### src/rtl/reg_wr_arbiter.sv
// Register-file write-port arbiter between pipeline writeback and a multi-cycle unit,
// with a one-entry result buffer, starvation stall and a pending-result scoreboard.
module reg_wr_arbiter #(
    parameter int unsigned STARVE_MAX = 4
) (
    input  logic        clk,
    input  logic        rst,
    input  logic        wb_en,
    input  logic [4:0]  wb_addr,
    input  logic [31:0] wb_data,
    input  logic        md_issue,
    input  logic [4:0]  md_issue_addr,
    input  logic        md_valid,
    input  logic [4:0]  md_addr,
    input  logic [31:0] md_data,
    output logic        md_ready,
    output logic        w_en,
    output logic [4:0]  w_addr,
    output logic [31:0] w_data,
    input  logic [4:0]  r1_addr,
    input  logic [4:0]  r2_addr,
    output logic        r1_busy,
    output logic        r2_busy,
    output logic        stall_req
);

    localparam int unsigned AW   = 5;
    localparam int unsigned DW   = 32;
    localparam int unsigned CW   = 3;
    localparam int unsigned NREG = 32;

    logic            hold_valid_q, hold_valid_d;
    logic [AW-1:0]   hold_addr_q,  hold_addr_d;
    logic [DW-1:0]   hold_data_q,  hold_data_d;
    logic [CW-1:0]   wait_cnt_q,   wait_cnt_d;
    logic [NREG-1:0] pending_q,    pending_d;

    logic wb_req_c, starved_c, stall_c, drain_c, accept_c;

    // Arbitration: a starved buffer pre-empts writeback, otherwise writeback wins.
    always_comb begin
        wb_req_c  = wb_en && (wb_addr != '0);
        starved_c = hold_valid_q && (wait_cnt_q == CW'(STARVE_MAX));
        stall_c   = starved_c && wb_req_c;
        drain_c   = hold_valid_q && (stall_c || !wb_req_c);
        accept_c  = md_valid && !hold_valid_q;
    end

    // Next state for buffer, starvation counter and scoreboard.
    always_comb begin
        hold_valid_d = hold_valid_q;
        hold_addr_d  = hold_addr_q;
        hold_data_d  = hold_data_q;
        wait_cnt_d   = wait_cnt_q;
        pending_d    = pending_q;

        if (accept_c) begin
            // A result for r0 is swallowed: nothing to write.
            hold_valid_d = (md_addr != '0);
            hold_addr_d  = md_addr;
            hold_data_d  = md_data;
        end else if (drain_c) begin
            hold_valid_d = 1'b0;
        end

        if (!hold_valid_q || drain_c) begin
            wait_cnt_d = '0;
        end else if (wait_cnt_q != CW'(STARVE_MAX)) begin
            wait_cnt_d = wait_cnt_q + CW'(1);
        end

        if (drain_c) begin
            pending_d[hold_addr_q] = 1'b0;
        end
        // Set after clear so a same-cycle reissue keeps the register busy.
        if (md_issue && (md_issue_addr != '0)) begin
            pending_d[md_issue_addr] = 1'b1;
        end
        pending_d[0] = 1'b0;
    end

    always_ff @(posedge clk) begin
        if (rst) begin
            hold_valid_q <= 1'b0;
            hold_addr_q  <= '0;
            hold_data_q  <= '0;
            wait_cnt_q   <= '0;
            pending_q    <= '0;
        end else begin
            hold_valid_q <= hold_valid_d;
            hold_addr_q  <= hold_addr_d;
            hold_data_q  <= hold_data_d;
            wait_cnt_q   <= wait_cnt_d;
            pending_q    <= pending_d;
        end
    end

    // Combinational outputs, all held at zero while reset is asserted.
    always_comb begin
        w_en      = 1'b0;
        w_addr    = '0;
        w_data    = '0;
        md_ready  = 1'b0;
        stall_req = 1'b0;
        r1_busy   = 1'b0;
        r2_busy   = 1'b0;
        if (!rst) begin
            md_ready  = !hold_valid_q;
            stall_req = stall_c;
            r1_busy   = pending_q[r1_addr];
            r2_busy   = pending_q[r2_addr];
            if (drain_c) begin
                w_en   = 1'b1;
                w_addr = hold_addr_q;
                w_data = hold_data_q;
            end else if (wb_req_c) begin
                w_en   = 1'b1;
                w_addr = wb_addr;
                w_data = wb_data;
            end
        end
    end

endmodule

### config.mk
export PLATFORM = ihp-sg13g2
export DESIGN_NAME = reg_wr_arbiter
export DESIGN_NICKNAME = d
export VERILOG_FILES = /design/src/rtl/reg_wr_arbiter.sv
export SDC_FILE = /design/constraint.sdc
export NUM_CORES = 1
export LEC_CHECK = 0
export ABC_AREA = 0
export BUFFER_PORTS_ARGS = -buffer_cell sg13g2_buf_2
export CAP_MARGIN = 20
export CORE_MARGIN = 25
export CORE_UTILIZATION = 45
export CTS_BUF_LIST = sg13g2_buf_8
export DETAILED_ROUTE_END_ITERATION = 10
export PLACE_DENSITY_LB_ADDON = 0.25
export SLEW_MARGIN = 40
export SYNTH_ARGS = -nofsm -noshare
export SYNTH_HDL_FRONTEND = slang
export SYNTH_SLANG_ARGS = --single-unit
### constraint.sdc
create_clock -name clk -period 1.1 [get_ports clk]
set_clock_uncertainty 0.2 [all_clocks]
set_input_delay 0.11 -clock clk [delete_from_list [all_inputs] [get_ports clk]]
set_output_delay 0.11 -clock clk [all_outputs]
set_load 0.1 [all_outputs]
### ihp-sg13g2_excerpts/config.mk
# Some lines of ihp-sg13g2/config.mk
# The design's config.mk overrides what is set with ?=.
export DONT_USE_CELLS += \
sg13g2_lgcp_1 \
sg13g2_sighold \
sg13g2_slgcp_1 \
sg13g2_dfrbp_2
export CORE_MARGIN ?= 17.5
export PLACE_DENSITY ?= 0.65
export MIN_ROUTING_LAYER    ?= Metal2
export MAX_ROUTING_LAYER    ?= Metal5
### ihp-sg13g2_excerpts/tech.lef
# Some lines of ihp-sg13g2/lef/sg13g2_tech.lef
LAYER Metal2
  TYPE ROUTING ;
  DIRECTION VERTICAL ;
  PITCH 0.48 ;
  WIDTH 0.20 ;
END Metal2
LAYER Metal3
  TYPE ROUTING ;
  DIRECTION HORIZONTAL ;
  PITCH 0.42 ;
  WIDTH 0.20 ;
END Metal3
LAYER Metal4
  TYPE ROUTING ;
  DIRECTION VERTICAL ;
  PITCH 0.48 ;
  WIDTH 0.20 ;
END Metal4
LAYER Metal5
  TYPE ROUTING ;
  DIRECTION HORIZONTAL ;
  PITCH 0.42 ;
  WIDTH 0.20 ;
END Metal5
# Some lines of ihp-sg13g2/lef/sg13g2_stdcell.lef
SITE CoreSite
  CLASS CORE ;
  SIZE 0.48 BY 3.78 ;
END CoreSite
### ihp-sg13g2_excerpts/setRC.tcl
# Some lines of ihp-sg13g2/setRC.tcl
# Resistance in kohm and capacitance in pF, per um of wire. Final timing uses extracted values instead.
set_layer_rc -layer Metal2 -resistance 2.53519E-03 -capacitance 1.69121E-04
set_layer_rc -layer Metal3 -resistance 1.54329E-03 -capacitance 1.82832E-04
set_layer_rc -layer Metal4 -resistance 6.31424E-04 -capacitance 1.66454E-04
set_layer_rc -layer Metal5 -resistance 6.84051E-04 -capacitance 8.57431E-05
set_wire_rc -signal -resistance 2.07259E-03 -capacitance 1.73072E-04
set_wire_rc -clock -resistance 2.48603E-03 -capacitance 1.44812E-04
### ihp-sg13g2_excerpts/cells.lib
/* An excerpt, not the whole library; the values are those that the flow read. It holds, for a
   selection of cell families, the type with the most instances after synthesis of run 1. It also
   covers part of the worst setup path after layout of run 1. Some of that path's arcs have their
   delay table, with only the index points near the path's slews and loads. Where several tables fit
   an arc's edges, the slowest sets its delay; tables that set no delay on this path are left out.
   Everything else is left out. */
/* ihp-sg13g2/lib/sg13g2_stdcell_typ_1p20V_25C.lib */
library (sg13g2_stdcell_typ_1p20V_25C) {
  delay_model : table_lookup;
  capacitive_load_unit (1,pf);
  leakage_power_unit : "1pW";
  time_unit : "1ns";
  voltage_unit : "1V";
  input_threshold_pct_fall : 50;
  input_threshold_pct_rise : 50;
  nom_temperature : 25;
  nom_voltage : 1.2;
  output_threshold_pct_fall : 50;
  output_threshold_pct_rise : 50;
  slew_lower_threshold_pct_fall : 20;
  slew_lower_threshold_pct_rise : 20;
  slew_upper_threshold_pct_fall : 80;
  slew_upper_threshold_pct_rise : 80;
  operating_conditions (sg13g2_stdcell_typ_1p20V_25C) {
    process : 1;
    temperature : 25;
    voltage : 1.2;
  }
  lu_table_template (TIMING_DELAY_7x7ds1) {
    variable_1 : input_net_transition;
    variable_2 : total_output_net_capacitance;
  }
  cell (sg13g2_a21oi_1) {
    area : 9.072;
    cell_leakage_power : 114.477;
    pin (Y) {
      direction : "output";
      function : "!((A1*A2)+B1)";
      max_capacitance : 0.3;
    }
    pin (A1) {
      direction : "input";
      capacitance : 0.00301392;
      rise_capacitance : 0.00298592;
      fall_capacitance : 0.00304192;
    }
    pin (A2) {
      direction : "input";
      capacitance : 0.00304949;
      rise_capacitance : 0.00309582;
      fall_capacitance : 0.00300316;
    }
    pin (B1) {
      direction : "input";
      capacitance : 0.00287829;
      rise_capacitance : 0.0029488;
      fall_capacitance : 0.00280779;
    }
  }
  cell (sg13g2_a221oi_1) {
    area : 14.5152;
    pin (Y) {
      direction : "output";
      function : "!((A1*A2)+(B1*B2)+C1)";
      max_capacitance : 0.3;
      timing () {
        related_pin : "B1";
        timing_sense : negative_unate;
        timing_type : combinational;
        when : "(A1 * !A2 * B2 * !C1)";
        cell_fall (TIMING_DELAY_7x7ds1) {
          index_1 ("0.0186, 0.0966, 0.174");
          index_2 ("0.001, 0.0234, 0.039");
          values ( \
            "0.0456987, 0.140543, 0.204977", \
            "0.0772352, 0.182867, 0.247744", \
            "0.0973099, 0.22022, 0.288454" \
          );
        }
      }
    }
    pin (A1) {
      direction : "input";
      capacitance : 0.00296655;
      rise_capacitance : 0.00294125;
      fall_capacitance : 0.00299185;
    }
    pin (A2) {
      direction : "input";
      capacitance : 0.00300247;
      rise_capacitance : 0.00305076;
      fall_capacitance : 0.00295419;
    }
    pin (B1) {
      direction : "input";
      capacitance : 0.00292453;
      rise_capacitance : 0.00291621;
      fall_capacitance : 0.00293285;
    }
    pin (B2) {
      direction : "input";
      capacitance : 0.00302059;
      rise_capacitance : 0.00308525;
      fall_capacitance : 0.00295594;
    }
    pin (C1) {
      direction : "input";
      capacitance : 0.0028559;
      rise_capacitance : 0.00293337;
      fall_capacitance : 0.00277843;
    }
  }
  cell (sg13g2_buf_16) {
    area : 45.36;
    pin (X) {
      direction : "output";
      function : "A";
      max_capacitance : 4.8;
      timing () {
        related_pin : "A";
        timing_sense : positive_unate;
        timing_type : combinational;
        cell_fall (TIMING_DELAY_7x7ds1) {
          index_1 ("0.0186, 0.0966");
          index_2 ("0.001, 0.3744");
          values ( \
            "0.0631229, 0.12956", \
            "0.100157, 0.167888" \
          );
        }
      }
    }
    pin (A) {
      direction : "input";
      capacitance : 0.0170499;
      rise_capacitance : 0.0173358;
      fall_capacitance : 0.016764;
    }
  }
  cell (sg13g2_dfrbpq_1) {
    area : 48.9888;
    cell_leakage_power : 510.516;
    pin (Q) {
      direction : "output";
      function : "IQ";
      max_capacitance : 0.3;
    }
    pin (CLK) {
      direction : "input";
      capacitance : 0.00276968;
      rise_capacitance : 0.00296935;
      fall_capacitance : 0.00253673;
    }
    pin (D) {
      direction : "input";
      capacitance : 0.00141962;
      rise_capacitance : 0.00140953;
      fall_capacitance : 0.00142972;
    }
    pin (RESET_B) {
      direction : "input";
      capacitance : 0.00508666;
      rise_capacitance : 0.00509659;
      fall_capacitance : 0.00507838;
    }
    ff (IQ,IQN) {
      clear : "RESET_B'";
      clocked_on : "CLK";
      next_state : "D";
    }
  }
  cell (sg13g2_mux2_2) {
    area : 19.9584;
    pin (X) {
      direction : "output";
      function : "(!S*A0)+(S*A1)";
      max_capacitance : 0.6;
      timing () {
        related_pin : "S";
        timing_sense : negative_unate;
        timing_type : combinational;
        when : "(A0 * !A1)";
        cell_fall (TIMING_DELAY_7x7ds1) {
          index_1 ("0.0186, 0.0966, 0.174");
          index_2 ("0.001, 0.0468, 0.078");
          values ( \
            "0.15996, 0.238554, 0.27659", \
            "0.193317, 0.272163, 0.310003", \
            "0.214624, 0.293276, 0.331283" \
          );
        }
      }
    }
    pin (A0) {
      direction : "input";
      capacitance : 0.00277208;
      rise_capacitance : 0.00281155;
      fall_capacitance : 0.0027326;
    }
    pin (A1) {
      direction : "input";
      capacitance : 0.00287527;
      rise_capacitance : 0.00291488;
      fall_capacitance : 0.00283566;
    }
    pin (S) {
      direction : "input";
      capacitance : 0.00504218;
      rise_capacitance : 0.0050886;
      fall_capacitance : 0.00499575;
    }
  }
  cell (sg13g2_nand2_1) {
    area : 7.2576;
    cell_leakage_power : 81.2456;
    pin (Y) {
      direction : "output";
      function : "!(A*B)";
      max_capacitance : 0.3;
    }
    pin (A) {
      direction : "input";
      capacitance : 0.00288593;
      rise_capacitance : 0.00292764;
      fall_capacitance : 0.00284422;
    }
    pin (B) {
      direction : "input";
      capacitance : 0.00297812;
      rise_capacitance : 0.00309603;
      fall_capacitance : 0.0028602;
    }
  }
  cell (sg13g2_nor2b_1) {
    area : 9.072;
    cell_leakage_power : 130.258;
    pin (Y) {
      direction : "output";
      function : "!(A+!B_N)";
      max_capacitance : 0.3;
    }
    pin (A) {
      direction : "input";
      capacitance : 0.00292348;
      rise_capacitance : 0.00299738;
      fall_capacitance : 0.00284958;
    }
    pin (B_N) {
      direction : "input";
      capacitance : 0.00226593;
      rise_capacitance : 0.00229613;
      fall_capacitance : 0.00223574;
    }
  }
  cell (sg13g2_nor2b_2) {
    area : 12.7008;
    pin (Y) {
      direction : "output";
      function : "!(A+!B_N)";
      max_capacitance : 0.6;
      timing () {
        related_pin : "B_N";
        timing_sense : positive_unate;
        timing_type : combinational;
        cell_rise (TIMING_DELAY_7x7ds1) {
          index_1 ("0.0186, 0.0966");
          index_2 ("0.001, 0.0468, 0.078");
          values ( \
            "0.0785573, 0.213982, 0.30378", \
            "0.116584, 0.252127, 0.34221" \
          );
        }
      }
    }
    pin (A) {
      direction : "input";
      capacitance : 0.00567165;
      rise_capacitance : 0.00582798;
      fall_capacitance : 0.00551533;
    }
    pin (B_N) {
      direction : "input";
      capacitance : 0.00268047;
      rise_capacitance : 0.00272502;
      fall_capacitance : 0.00263592;
    }
  }
}
### Word level (Yosys, flattened, before mapping)

Cells that the tools add are included.

| cells by class | value |
|---|---|
| $add $sub $neg | 1 |
| $lt $le $gt $ge | 6 |
| equal/unequal tests | 2 |
| muxes and demuxes | 25 |
| bitwise logic cells | 3 |
| reductions and logical operators | 17 |

Operators by type and width:

| cell | number |
|---|---|
| two-way mux 32 bit | 5 |
| AND 32 bit | 1 |
| inverter 32 bit | 1 |
| bitwise OR 32 bit | 1 |
| < comparator 5 x 6 -> 1 bit (second input constant) | 4 |
| two-way mux 5 bit | 3 |
| nonzero test 5 bit | 3 |
| two-way mux 1 bit | 13 |
| binary-select mux 1 bit (select 5 bit) | 2 |
| demux 1 bit (select 5 bit) | 2 |
| greater-or-equal comparator 5 x 1 -> 1 bit (second input constant) | 2 |
| logical AND 1 bit | 8 |
| adder 3 x 1 -> 3 bit (second input constant) | 1 |
| equality test 3 bit (second input constant) | 1 |
| != test 3 bit (second input constant) | 1 |
| logical NOT 1 bit | 2 |
| logical OR 1 bit | 2 |
| nonzero test 2 bit | 1 |
| OR reduction 2 bit | 1 |

| word-level totals | value |
|---|---|
| flip-flop bits (word level) | 73 |
| output and inout bits | 42 |

### Logic depth before layout (Yosys ltp)

Gate-level depths: netlist of run 1.

| logic depth | value |
|---|---|
| word-level depth | 9 |
| gate-level depth with buffers | 7 |
| depth with buffers taken out | 4 |

### Least setup slack after synthesis of run 1

OpenSTA, ideal clock, no wires.

| timing | value |
|---|---|
| kind | input to output |
| from | input port r2_addr[0] |
| to | output port r2_busy |
| data arrival time | 1.883 ns |
| path slack | -1.093 ns |
| stages on the path | 5 |
| buffers on the path | 1 |
| cell sequence | buf_2 > mux4_1 > mux4_1 > nor2b_1 > nor4_1 |

| between the ends | value |
|---|---|
| word-level cells in the longest chain between the ends | 3 |

Ends and longest elaborated chain:

| what | line | RTL |
|---|---|---|
| start, declared | 21 | `input logic [4:0] r2_addr,` |
| binary-select mux 1 bit (select 5 bit) | 111 | `r2_busy = pending_q[r2_addr];` |
| two-way mux 1 bit (not written as such) | 111 |  |
| two-way mux 1 bit | 107 | `if (!rst) begin` |
| end, declared | 23 | `output logic r2_busy,` |

Every way passes these cells. The select of a mux whose other input is x is not followed.

### Worst setup path in the final report of run 1

| timing | value |
|---|---|
| from | register wait_cnt_q[2] |
| to | output port w_data[0] |

| between the ends | value |
|---|---|
| word-level cells in the longest chain between the ends | 7 |

Ends and longest elaborated chain:

| what | line | RTL |
|---|---|---|
| start, declared | 35 | `logic [CW-1:0] wait_cnt_q, wait_cnt_d;` |
| start signal, assigned | 93 | `wait_cnt_q <= wait_cnt_d;` |
| equality test 3 bit | 43 | `starved_c = hold_valid_q && (wait_cnt_q == CW'(STARVE_MAX));` |
| logical AND 1 bit | 43 |  |
| logical AND 1 bit | 44 | `stall_c = starved_c && wb_req_c;` |
| logical OR 1 bit | 45 | `drain_c = hold_valid_q && (stall_c \|\| !wb_req_c);` |
| logical AND 1 bit | 45 |  |
| two-way mux 32 bit | 112 | `if (drain_c) begin` |
| two-way mux 32 bit | 107 |  |
| end, declared | 19 | `output logic [31:0] w_data,` |

Every way passes these cells.

### Cells and area after synthesis of run 1, for the excerpt's cell types

Cells by type:

| cell type | number | area (um^2) |
|---|---|---|
| nand2_1 | 135 | 979.8 |
| dfrbpq_1 | 72 | 3527.2 |
| a21oi_1 | 55 | 499.0 |
| nor2b_1 | 42 | 381.0 |
| buf_16 | 4 | 181.4 |
| a221oi_1 | 3 | 43.5 |
| nor2b_2 | 1 | 12.7 |
| other types (26) | 271 | 3405.4 |
| all cells | 583 | 9030.0 |

### Cell delays on the worst setup path of the routed design of run 1

Loads are pin plus wire capacitance. Wire resistance can move a delay away from a plain table lookup.

| launch | value |
|---|---|
| kind | register to output |
| clock arrival at the launching flip-flop | 0.2285 ns |

Arc by arc:

| cell type | pins | transitions | input wire delay (ns) | slew at the input (ns) | output load (pF) | arc delay (ns) |
|---|---|---|---|---|---|---|
| dfrbpq_2 | CLK->Q | rise->rise | 0.0000 | 0.0288 | 0.0112 | 0.1882 |
| nor2b_2 | B_N->Y | rise->rise | 0.0002 | 0.0367 | 0.0094 | 0.1120 |
| a221oi_1 | B1->Y | rise->fall | 0.0001 | 0.0601 | 0.0035 | 0.0738 |
| buf_2 | A->X | fall->fall | 0.0000 | 0.0767 | 0.0125 | 0.1037 |
| nor2_2 | B->Y | fall->rise | 0.0002 | 0.0329 | 0.0143 | 0.0768 |
| buf_8 | A->X | rise->rise | 0.0002 | 0.0759 | 0.0982 | 0.1200 |
| buf_8 | A->X | rise->rise | 0.0042 | 0.0625 | 0.0436 | 0.0938 |
| mux2_2 | S->X | rise->fall | 0.0004 | 0.0355 | 0.0210 | 0.2013 |
| buf_16 | A->X | fall->fall | 0.0004 | 0.0626 | 0.1040 | 0.1014 |

| at the end point | value |
|---|---|
| data arrival time | 1.3075 ns |
| data required time | 0.7900 ns |
| path slack | -0.5175 ns |

==> summary.txt, run 1 <==
Synth
  – Library cells used by synthesis: 33
  – Post-synthesis register bit count: 72
  – Most used DFF post-synth: dfrbpq_1
  – Seq/Total Area, Yosys: 0.391
  – Simple-gate share of the synthesized area: 0.295
  – Syn Inst Count: 583
  – Synth area leader: dfrbpq_1
  – Post-synthesis mux area share: 0.142
  – Largest family of logic cells by synthesized area: simple AND/OR/NAND/NOR gates
  – Mean cell area of the mapped netlist: 15.5 sq um
  – Area contributors post-synth: dfrbpq_1 (39%), nand2_1 (11%), mux2_1 (7.8%)
  – Synth top cells by count: nand2_1 (135), dfrbpq_1 (72), a21oi_1 (55), nor2b_1 (42), mux2_1 (39)
  – Post-synthesis compound-gate area fraction: 0.0986
  – XOR/XNOR Fraction of Synth Area: 0.00161
  – Yosys top cell area share: 0.391
  – Yosys Warn Count: 1
  – Most common cell in the netlist: nand2_1
  – Mapped cell area: 9030 sq um

Flow run
  – Max_cap viols: 0

Clock tree
  – H-tree Lvls: 4
  – Worst-path clk slew: 0.03 ns
  – Maximum clock path buffer count: 2
  – CTS tree: done
  – CTS buffer count: 17
  – Clk Latency, worst-skew pair: 0.23 ns
  – Sink Count: 72
  – Clk root buf: buf_8

GRT
  – Total track usage: 0.0955
  – First-pass GRT wire length: 39600 um
  – Initial antenna violation count: 0
  – Vias in the first global route: 5653
  – Metal3 Usage GRT: 0.133
  – Grt total ovfl: 0
  – Grt Metal2 use: 0.263
  – Largest net degree at the start of global routing: 17
  – Metal4 usage: 0.00159
  – Gr busiest metal: Metal2

Detailed routing
  – Metal4 Wirelength: 727 um
  – Routed vias: 5473
  – DRT Metal2 WL: 15600 um
  – Residual DRC: 0
  – Wirelength per Cell: 27.8 um
  – Drt total wl: 26900 um
  – Routed Antenna Nets: 0
  – Pre-antenna DRT Iters: 4
  – DRC violation total after the first TritonRoute iteration: 413
  – Via density: 5.64
  – Metal3 wire length: 10600 um

Power
  – Sw frac: 0.217
  – Max VDD drop: 0.0107 V
  – Leak: 448 nW
  – Combinational power share: 0.236
  – P_sw: 1.59 mW
  – Pint: 5.73 mW
  – Clock share of power: 0.258
  – Sequential power share: 0.506
  – PD cells: 473 nW/um^2

Setup path
  – Startpoint Class: flip-flop
  – CP required: 0.79 ns
  – Slowest cell delay on critical path: 0.20 ns
  – Worst path slowest cell: mux2_2
  – Setup crit end: w_data[0]
  – CP arrival: 1.31 ns
  – R2r setup slk: -0.38 ns
  – CP Max Fanout: 7
  – Worst path most repeated cell: buf_8
  – Worst r2r path cells: 11
  – CP Class: flip-flop to output port
  – Worst Setup End Kind: output port
  – CP startpoint: wait_cnt_q[2]
  – Critical path cell sequence: nor2b_2 -> a221oi_1 -> buf_2 -> nor2_2 -> buf_8 -> buf_8 -> mux2_2 -> buf_16
  – Worst reg2reg startpoint: wait_cnt_q[2]
  – Reg2reg end: pending_q[1]

Layout
  – Util after Layout: 0.784
  – Share of cells above drive strength 1: 0.367
  – Area Growth Syn to Fin: 71.3%
  – Final design area excluding fillers: 15500 sq um
  – ANT cells: 0
  – Multi-input logic area: 5410 sq um
  – Fillers: 746
  – Final nets: 1058
  – Register area: 3530 sq um

Timing
  – F_max: 0.618 GHz
  – # setup viols final: 73
  – Max_slew headroom: 0.902
  – RSZ-0062 raised after global routing: yes
  – Max-fanout violation count: 1
  – Fin. max-slew vios: 0
  – Min cycle time layout: 1.62 ns
  – Fin. Hold Viols: 0
  – Worst setup margin: -0.518 ns
  – Final period utilization: 1.47
  – Actual slew at the worst max-slew pin: 0.245 ns

Floorplan
  – Die Area: 36700 sq um
  – Core Region: 19700 sq um
  – Row count: 37
  – Boundary Pins: 136
  – Initial Util: 0.458
  – Die height: 192 um
  – Tap Count: 0
  – Die span in x: 192 um

Status
  – Outcome: finished, violations left
  – Failing checks: fanout limit, setup timing

Placement
  – Hpwl dp: 20500 um
  – Routability cong.: 0.587
  – I/O Buffers: 135
  – DP Area: 13600 sq um

Worst hold path
  – Hold Path Class: primary input to flip-flop
==> worst max-delay path, delay by kind of cell (launching register included) <==
kind	cells	cell delay, ns
buffers and inverters	4	0.41
multiplexers	1	0.20
flip-flops	1	0.19
AND/OR/NAND/NOR	2	0.19
AO/OA/AOI/OAI	1	0.07
==> how the worst min path moves through the flow <==
| stage | start | to | slack, ns | cells after the start |
|---|---|---|---|---|
| 3_3_place_gp | md_data[31] | hold_data_q[31] | 0.08 | 3 |
| 2_1_floorplan | md_addr[0] | hold_addr_q[0] | 0.01 | 2 |
| 6_report | md_issue_addr[4] | pending_q[22] | 0.03 | 5 |
| 3_5_place_dp | md_data[31] | hold_data_q[31] | 0.08 | 3 |
| 4_1_cts | md_issue_addr[4] | pending_q[22] | 0.005 | 5 |
| 5_1_grt | md_valid | hold_data_q[28] | 0.03 | 5 |
==> power groups by stage <==
stage | Sequential [mW] | Clock (mW) | Combinational [mW]
finish | 3.71 | 1.89 | 1.73
floorplan | 3.71 | 0 | 0.838
CTS | 3.70 | 1.91 | 1.63
global placement | 3.72 | 0 | 1.44
global route | 3.71 | 2.02 | 1.81
detailed placement | 3.73 | 0 | 1.47
==> sequential cells by signal (all words and copies together) (netlist names) <==
name / cells
hold_valid_q: 1
hold_addr_q: 5
pending_q: 31
hold_data_q: 32
wait_cnt_q: 3
==> repair_timing <==
| action | 4_1_cts | 5_1_grt |
|---|---|---|
| hold endpoints to repair | 47 | 0 |
| setup buffers | 14 | 5 |
| pin swaps | 17 | 47 |
| endpoints found under the setup margin | 100 | 103 |
| hold buffers | 41 | 0 |
| resized for setup | 44 | 54 |
==> layout make-up <==
class / instances / share of cell area
clock buffers: 17 / 0.0259
clock inverters: 8 / 0.00281
inverters: 8 / 0.00328
flip-flops and latches: 72 / 0.228
multi-input cells: 449 / 0.350
tie cells: 72 / 0.0338
repair buffers: 344 / 0.356
==> metal layers <==
metal / share of wire / up-vias
Metal3: 0.40 / 124
Metal1: - / 2801
Metal5: 0.00048 / -
Metal4: 0.027 / 2
Metal2: 0.58 / 2546
==> layout by cell type (no fill, tap or decap), drive strengths merged, types with 12 or more instances in the layout <==
master / count
and3: 36
nor3: 13
nand2b: 12
nor2: 18
mux2: 39
a21oi: 56
inv: 16
nand2: 135
dfrbpq: 72
nor2b: 43
buf: 320
mux4: 15
tiehi: 72
nor4: 26
dlygate4sd3: 41
o21ai: 27
==> metrics by stage <==
stage          instances  TNS (ns)  hold slack (ns)  power, mW  setup WS [ns]
3_3_place_gp         890    -15.49           0.0803       5.16         -0.302
5_1_grt              970    -32.34           0.0336       7.54         -0.594
4_1_cts              968    -26.10          0.00500       7.23         -0.508
3_5_place_dp         890    -17.75           0.0813       5.20         -0.369
2_1_floorplan        654    -11.32           0.0128       4.55         -0.449
6_report             970    -27.28           0.0284       7.32         -0.518
==> cell families after synthesis <==
kind of cell | Yosys count
AO/OA/AOI/OAI | 94
XOR/XNOR | 1
buffers and inverters | 61
flip-flops | 72
multiplexers | 54
other | 1
AND/OR/NAND/NOR | 300
Note: power is estimated with default switching activity, not from simulation.
==> run 2, diff against run 1 <==
==> constraint.sdc (replaced) <==
create_clock -name clk -period 1.98 [get_ports clk]
set_clock_uncertainty 0.2 [all_clocks]
set_input_delay 0.198 -clock clk [delete_from_list [all_inputs] [get_ports clk]]
set_output_delay 0.198 -clock clk [all_outputs]
set_load 0.1 [all_outputs]
==> run 2 against run 1 <==
Net effect: the flow finishes with violations (fanout limit); hold slack better by 0.061 ns; clock power is 46% lower; combinational power is 58% lower; sequential cell count stayed put; power is 48% lower; sequential share of layout area is 4.7 points higher; via count is 8.8% lower; first-iteration DRC count is 28% lower; setup slack better by 0.66 ns; design area is 17% lower; critical path type unchanged; largest cell class is now multi-input gates; largest power group unchanged.
==> summary.txt, run 2 (synthesis gave the netlist of run 1 again) <==
Status
  – Outcome: finished, violations left (unchanged)
  – Failing checks: fanout limit (was fanout limit, setup timing)

Layout
  – ANT cells: 0 (unchanged)
  – Util after Layout: 0.648 (was 0.784)
  – Commonest cells after routing, fill and taps aside: nand2_1 (135), buf_2 (110), dfrbpq_1 (72), tiehi (72), buf_1 (59) (was buf_2 (132), nand2_1 (110), buf_1 (85))
  – Area Growth Syn to Fin: 41.7% (was 71.3%)
  – Largest regs: hold_data_q x32, pending_q x31, hold_addr_q x5 (unchanged)
  – Non-Filler Instances: 869 (was 970)
  – Final nets: 957 (was 1058)
  – Final design area excluding fillers: 12800 sq um (was 15500 sq um)
  – Largest register FFs: 32 (unchanged)
  – Share of cells above drive strength 1: 0.193 (was 0.367)
  – Biggest register: hold_data_q (unchanged)
  – Most common cell after layout, fill and taps aside: nand2_1 (was buf_2)

Timing
  – Fin. Hold Viols: 0 (unchanged)
  – RSZ-0062 raised after global routing: no (was yes)
  – Fin. max-slew vios: 0 (unchanged)
  – Actual slew at the worst max-slew pin: 0.520 ns (was 0.245 ns)
  – Setup TNS: 0 ns (was -27.28 ns)
  – Max-fanout violation count: 1 (unchanged)
  – # setup viols final: 0 (was 73)
  – F_max: 0.544 GHz
  – Worst setup margin: 0.142 ns (was -0.518 ns)
  – Final period utilization: 0.928
  – Min cycle time layout: 1.84 ns
  – Max_slew headroom: 0.793 (was 0.902)
  – WHS: 0.0890 ns (was 0.0284 ns)

Floorplan
  – Tap Count: 0 (unchanged)
  – Die span in x: 192 um (unchanged)
  – Core Region: 19700 sq um (unchanged)
  – Boundary Pins: 136 (unchanged)
  – Die Area: 36700 sq um (unchanged)
  – Initial Util: 0.458 (unchanged)
  – Die height: 192 um (unchanged)
  – Row count: 37 (unchanged)

Placement
  – Hpwl dp: 18500 um (was 20500 um)
  – DP Area: 11700 sq um (was 13600 sq um)
  – Dpl ws: 0.216 ns (was -0.369 ns)
  – I/O Buffers: 135 (unchanged)
  – Placed Cells: 803 (was 890)
  – Routability cong.: 0.577 (was 0.587)

Power
  – Sw frac: 0.209 (was 0.217)
  – PD cells: 298 nW/um^2 (was 473 nW/um^2)
  – Leak: 535 nW (was 448 nW)
  – Total Power: 3.81 mW (was 7.32 mW)
  – P_sw: 797 uW (was 1.59 mW)
  – Max VDD drop: 0.00343 V (was 0.0107 V)
  – Combinational power share: 0.189 (was 0.236)
  – Clock share of power: 0.271 (was 0.258)
  – Pint: 3.01 mW (was 5.73 mW)
  – Sequential power share: 0.539 (was 0.506)

Setup path
  – R2r setup slk: 0.52 ns (was -0.38 ns)
  – Worst Setup End Kind: output port (unchanged)
  – Worst path most repeated cell: buf_8 (unchanged)
  – Startpoint Class: flip-flop (unchanged)
  – Slowest cell delay on critical path: 0.20 ns (about the same)
  – Worst path slowest cell: mux2_1 (was mux2_2)
  – CP arrival: 1.44 ns (was 1.31 ns)
  – CP required: 1.58 ns (was 0.79 ns)
  – CP Class: flip-flop to output port (unchanged)
  – Critical path cell sequence: nor2b_2 -> a221oi_1 -> nor2_2 -> buf_8 -> buf_1 -> mux2_1 -> buf_8 (was nor2b_2 -> a221oi_1 -> buf_2 -> nor2_2 -> buf_8 -> buf_8 -> mux2_2 -> buf_16)
  – CP Max Fanout: 5 (was 7)

Detailed routing
  – Via density: 5.74 (was 5.64)
  – Routed vias: 4990 (was 5473)
  – Metal4 Wirelength: 823 um (was 727 um)
  – DRC violation total after the first TritonRoute iteration: 299 (was 413)
  – Top routing layer used: Metal5 (unchanged)
  – Pre-antenna DRT Iters: 4 (unchanged)
  – Residual DRC: 0 (unchanged)
  – Metal3 wire length: 9060 um (was 10600 um)
  – Drt total wl: 22400 um (was 26900 um)
  – DRT Metal2 WL: 12500 um (was 15600 um)
  – Routed Antenna Nets: 0 (unchanged)
  – Wirelength per Cell: 25.8 um (was 27.8 um)

GRT
  – Initial antenna violation count: 0 (unchanged)
  – Grt total ovfl: 0 (unchanged)
  – Largest net degree at the start of global routing: 17 (unchanged)
  – Vias in the first global route: 5026 (was 5653)
  – Total track usage: 0.0818 (was 0.0955)
  – First-pass GRT wire length: 34200 um (was 39600 um)

Worst hold path
  – Hold Path Class: primary input to flip-flop (unchanged)

Clock tree
  – Clk Latency, worst-skew pair: 0.23 ns (about the same)
  – Maximum clock path buffer count: 2 (unchanged)
  – Clk root buf: buf_8 (unchanged)
  – H-tree Lvls: 4 (unchanged)
  – Sink Count: 72 (unchanged)
  – CTS tree: done (unchanged)
  – CTS buffer count: 17 (unchanged)
  – Worst-path clk slew: 0.03 ns (about the same)

Flow run
  – Max_cap viols: 0 (unchanged)
==> run 2: repair_timing <==
action / 4_1_cts / 5_1_grt
gates resized for setup: 0 / 0
setup buffers: 0 / 3
endpoints found under the hold margin: 38 / 0
hold buffers: 38 / 0
endpoints found under the setup margin: 0 / 9
==> run 2: metal layers <==
metal | vias up | GRT usage
Metal5 | - | 0
Metal4 | 3 | 0.00220
Metal3 | 138 | 0.119
Metal2 | 2263 | 0.217
Metal1 | 2586 | -
==> run 2: layout make-up <==
type | count | area, sq um
Multi-Input combinational cell | 449 | 4860
Tie cell | 72 | 523
Clock buffer | 17 | 401
Clock inverter | 8 | 43.5
Timing Repair Buffer | 243 | 3400
Sequential cell | 72 | 3530
Inverter | 8 | 43.5
Fill cell | 988 | 6940
==> run 2: power by group through the flow <==
stage	sequential [mW]	combinational, mW	clock, mW
floorplan	2.06	0.429	0
global placement	2.07	0.656	0
detailed placement	2.07	0.666	0
CTS	2.05	0.717	1.05
global route	2.06	0.764	1.12
finish	2.05	0.720	1.03
==> run 2: path summary, 6_finish.rpt <==
| check | end | startpoint | cells after the start |
|---|---|---|---|
| hold reg to reg | hold_data_q[7] | hold_data_q[7] | 2 |
| setup / recovery | w_data[13] | wait_cnt_q[2] | 7 |
| hold / removal | pending_q[1] | md_issue_addr[3] | 4 |
| setup reg to reg | hold_data_q[18] | hold_valid_q | 7 |
==> run 2: worst max-delay path, delay by kind of cell, from the launching register on <==
family / cells / cell delay [ns]
buf+inv: 3 / 0.37
simple gates: 2 / 0.32
mux: 1 / 0.20
flops: 1 / 0.19
compound gates: 1 / 0.12
==> run 3, diff against run 2 <==
--- a/config.mk
+++ b/config.mk
@@ -13,6 +13,7 @@
 export CTS_BUF_LIST = sg13g2_buf_8
 export DETAILED_ROUTE_END_ITERATION = 10
 export PLACE_DENSITY_LB_ADDON = 0.25
+export RECOVER_POWER = 50
 export SLEW_MARGIN = 40
 export SYNTH_ARGS = -nofsm -noshare
 export SYNTH_HDL_FRONTEND = slang
==> run 3 against run 2 <==
Net effect: combinational power about the same; clock power about the same; hold slack about the same; sequential cell count unchanged; clock-buffer cell count unchanged; the flow still finishes with violations (fanout limit); die area unchanged; global-route usage unchanged; utilization about the same.
==> summary.txt, run 3 (synthesis gave the netlist of run 1 again) <==
Status
  – Outcome: finished, violations left (unchanged)
  – Failing checks: fanout limit (unchanged)

Detailed routing
  – Via density: 5.74 (about the same)
  – DRT Metal2 WL: 12400 um (was 12500 um)
  – Routed Antenna Nets: 0 (unchanged)
  – Metal4 Wirelength: 884 um (was 823 um)
  – Wirelength per Cell: 25.8 um (about the same)
  – DRC violation total after the first TritonRoute iteration: 315 (was 299)
  – Residual DRC: 0 (unchanged)
  – Drt total wl: 22400 um (about the same)
  – Routed vias: 4991 (was 4990)
  – Metal3 wire length: 9070 um (was 9060 um)
  – Pre-antenna DRT Iters: 4 (unchanged)

Setup path
  – Startpoint Class: flip-flop (unchanged)
  – CP required: 1.58 ns (about the same)
  – CP startpoint: wait_cnt_q[2] (unchanged)
  – Worst path most repeated cell: buf_8 (unchanged)
  – Worst Setup End Kind: output port (unchanged)
  – Crit path max-delay family: buffers and inverters (unchanged)
  – CP Class: flip-flop to output port (unchanged)
  – Critical path cell sequence: nor2b_2 -> a221oi_1 -> nor2_2 -> buf_8 -> buf_1 -> mux2_1 -> buf_8 (unchanged)
  – Slowest cell delay on critical path: 0.20 ns (about the same)
  – Worst path slowest cell: mux2_1 (unchanged)
  – CP Max Fanout: 5 (unchanged)
  – Critical path buffers and inverters: 3 (unchanged)
  – Worst reg2reg startpoint: hold_valid_q (unchanged)
  – CP arrival: 1.44 ns (about the same)

Clock tree
  – Maximum clock path buffer count: 2 (unchanged)
  – CTS buffer count: 17 (unchanged)
  – CTS tree: done (unchanged)
  – H-tree Lvls: 4 (unchanged)
  – Worst-path clk slew: 0.03 ns (about the same)
  – Sink Count: 72 (unchanged)
  – Clk root buf: buf_8 (unchanged)
  – Clk Latency, worst-skew pair: 0.23 ns (about the same)

Floorplan
  – Die height: 192 um (unchanged)
  – Tap Count: 0 (unchanged)
  – Die span in x: 192 um (unchanged)
  – Core Region: 19700 sq um (unchanged)
  – Die Area: 36700 sq um (unchanged)
  – Initial Util: 0.458 (unchanged)
  – Boundary Pins: 136 (unchanged)
  – Row count: 37 (unchanged)

Timing
  – Min cycle time layout: 1.84 ns (about the same)
  – Fin. max-slew vios: 0 (unchanged)
  – Setup TNS: 0 ns (unchanged)
  – Final period utilization: 0.927 (was 0.928)
  – Max_slew headroom: 0.793 (about the same)
  – WHS: 0.0889 ns (was 0.0890 ns)
  – F_max: 0.545 GHz (was 0.544 GHz)
  – RSZ-0062 raised after global routing: no (unchanged)
  – Max-fanout violation count: 1 (unchanged)
  – Fin. Hold Viols: 0 (unchanged)
  – # setup viols final: 0 (unchanged)
  – Actual slew at the worst max-slew pin: 0.519 ns (was 0.520 ns)

Worst hold path
  – Hold Path Class: primary input to flip-flop (unchanged)
  – Hold_sp: md_issue_addr[3] (unchanged)

Layout
  – Commonest cells after routing, fill and taps aside: nand2_1 (135), buf_2 (105), dfrbpq_1 (72), tiehi (72), buf_1 (64) (was nand2_1 (135), buf_2 (110), dfrbpq_1 (72), tiehi (72), buf_1 (59))
  – Most common cell after layout, fill and taps aside: nand2_1 (unchanged)
  – Largest register FFs: 32 (unchanged)
  – Final nets: 957 (unchanged)
  – Area Growth Syn to Fin: 41.6% (was 41.7%)
  – Biggest register: hold_data_q (unchanged)
  – ANT cells: 0 (unchanged)
  – Share of cells above drive strength 1: 0.188 (was 0.193)
  – Largest regs: hold_data_q x32, pending_q x31, hold_addr_q x5 (unchanged)

Placement
  – I/O Buffers: 135 (unchanged)
  – Hpwl dp: 18500 um (unchanged)
  – Routability cong.: 0.577 (unchanged)

Power
  – Max VDD drop: 0.00342 V (was 0.00343 V)
  – PD cells: 298 nW/um^2 (about the same)
  – Leak: 535 nW (about the same)

GRT
  – Grt total ovfl: 0 (unchanged)
  – Largest net degree at the start of global routing: 17 (unchanged)
  – Initial antenna violation count: 0 (unchanged)
  – Vias in the first global route: 5026 (unchanged)
  – Total track usage: 0.0818 (unchanged)
  – First-pass GRT wire length: 34200 um (unchanged)

Flow run
  – Max_cap viols: 0 (unchanged)
## run 3: cell count changes in the layout (fill, tap and decap cells not counted)
cell,change
buf_1,+5
buf_2,-5
## run 3: report_power, final
| group | internal, mW | switching [mW] |
|---|---|---|
| logic | 0.341 | 0.378 |
| clock network | 0.636 | 0.398 |
| registers | 2.03 | 0.0207 |
| total | 3.01 | 0.797 |
## run 3: metrics by stage
step | util | std cells | worst slack (ns) | area (sq um) | total power, mW
4_1_cts | 0.647 | 866 | 0.0654 | 12800 | 3.83
3_5_place_dp | 0.593 | 803 | 0.216 | 11700 | 2.74
2_1_floorplan | - | 654 | 0.188 | 9560 | 2.49
3_3_place_gp | 0.593 | 803 | 0.263 | 11700 | 2.73
5_1_grt | 0.648 | 869 | 0.0193 | 12800 | 3.94
6_report | 0.648 | 869 | 0.144 | 12800 | 3.81
## run 3: worst min-delay path, cell delays in order
cell	delay, ns
buf_2	0.07
nor3_1	0.10
nand2_1	0.06
o21ai_1	0.04
## run 3: repair_timing
item	4_1_cts	5_1_grt
hold buffers	38	0
endpoints found under the setup margin	0	9
resized for setup	0	0
hold endpoints to repair	38	0
setup buffers	0	3
## run 3: metal layers
layer / up-vias / track usage / share of wire
Metal1: 2586 / - / -
Metal2: 2255 / 0.217 / 0.55
Metal3: 147 / 0.119 / 0.40
Metal4: 3 / 0.00220 / 0.039
Metal5: - / 0 / 0.00089
## run 3: final timing paths
path | to | slack, ns | cells after the start
setup reg to reg | hold_data_q[18] | 0.51 | 7
setup / recovery | w_data[13] | 0.14 | 7
hold reg to reg | hold_data_q[15] | 0.09 | 2
hold / removal | pending_q[1] | 0.09 | 4
## run 3: layout make-up
class                      count  area [sq um]
clock inverter                 8          43.5
clock buffer                  17           401
fill                         988          6950
multi-input combinational    449          4860
timing repair buffer         243          3390
tie                           72           523
inverter                       8          43.5
sequential                    72          3530
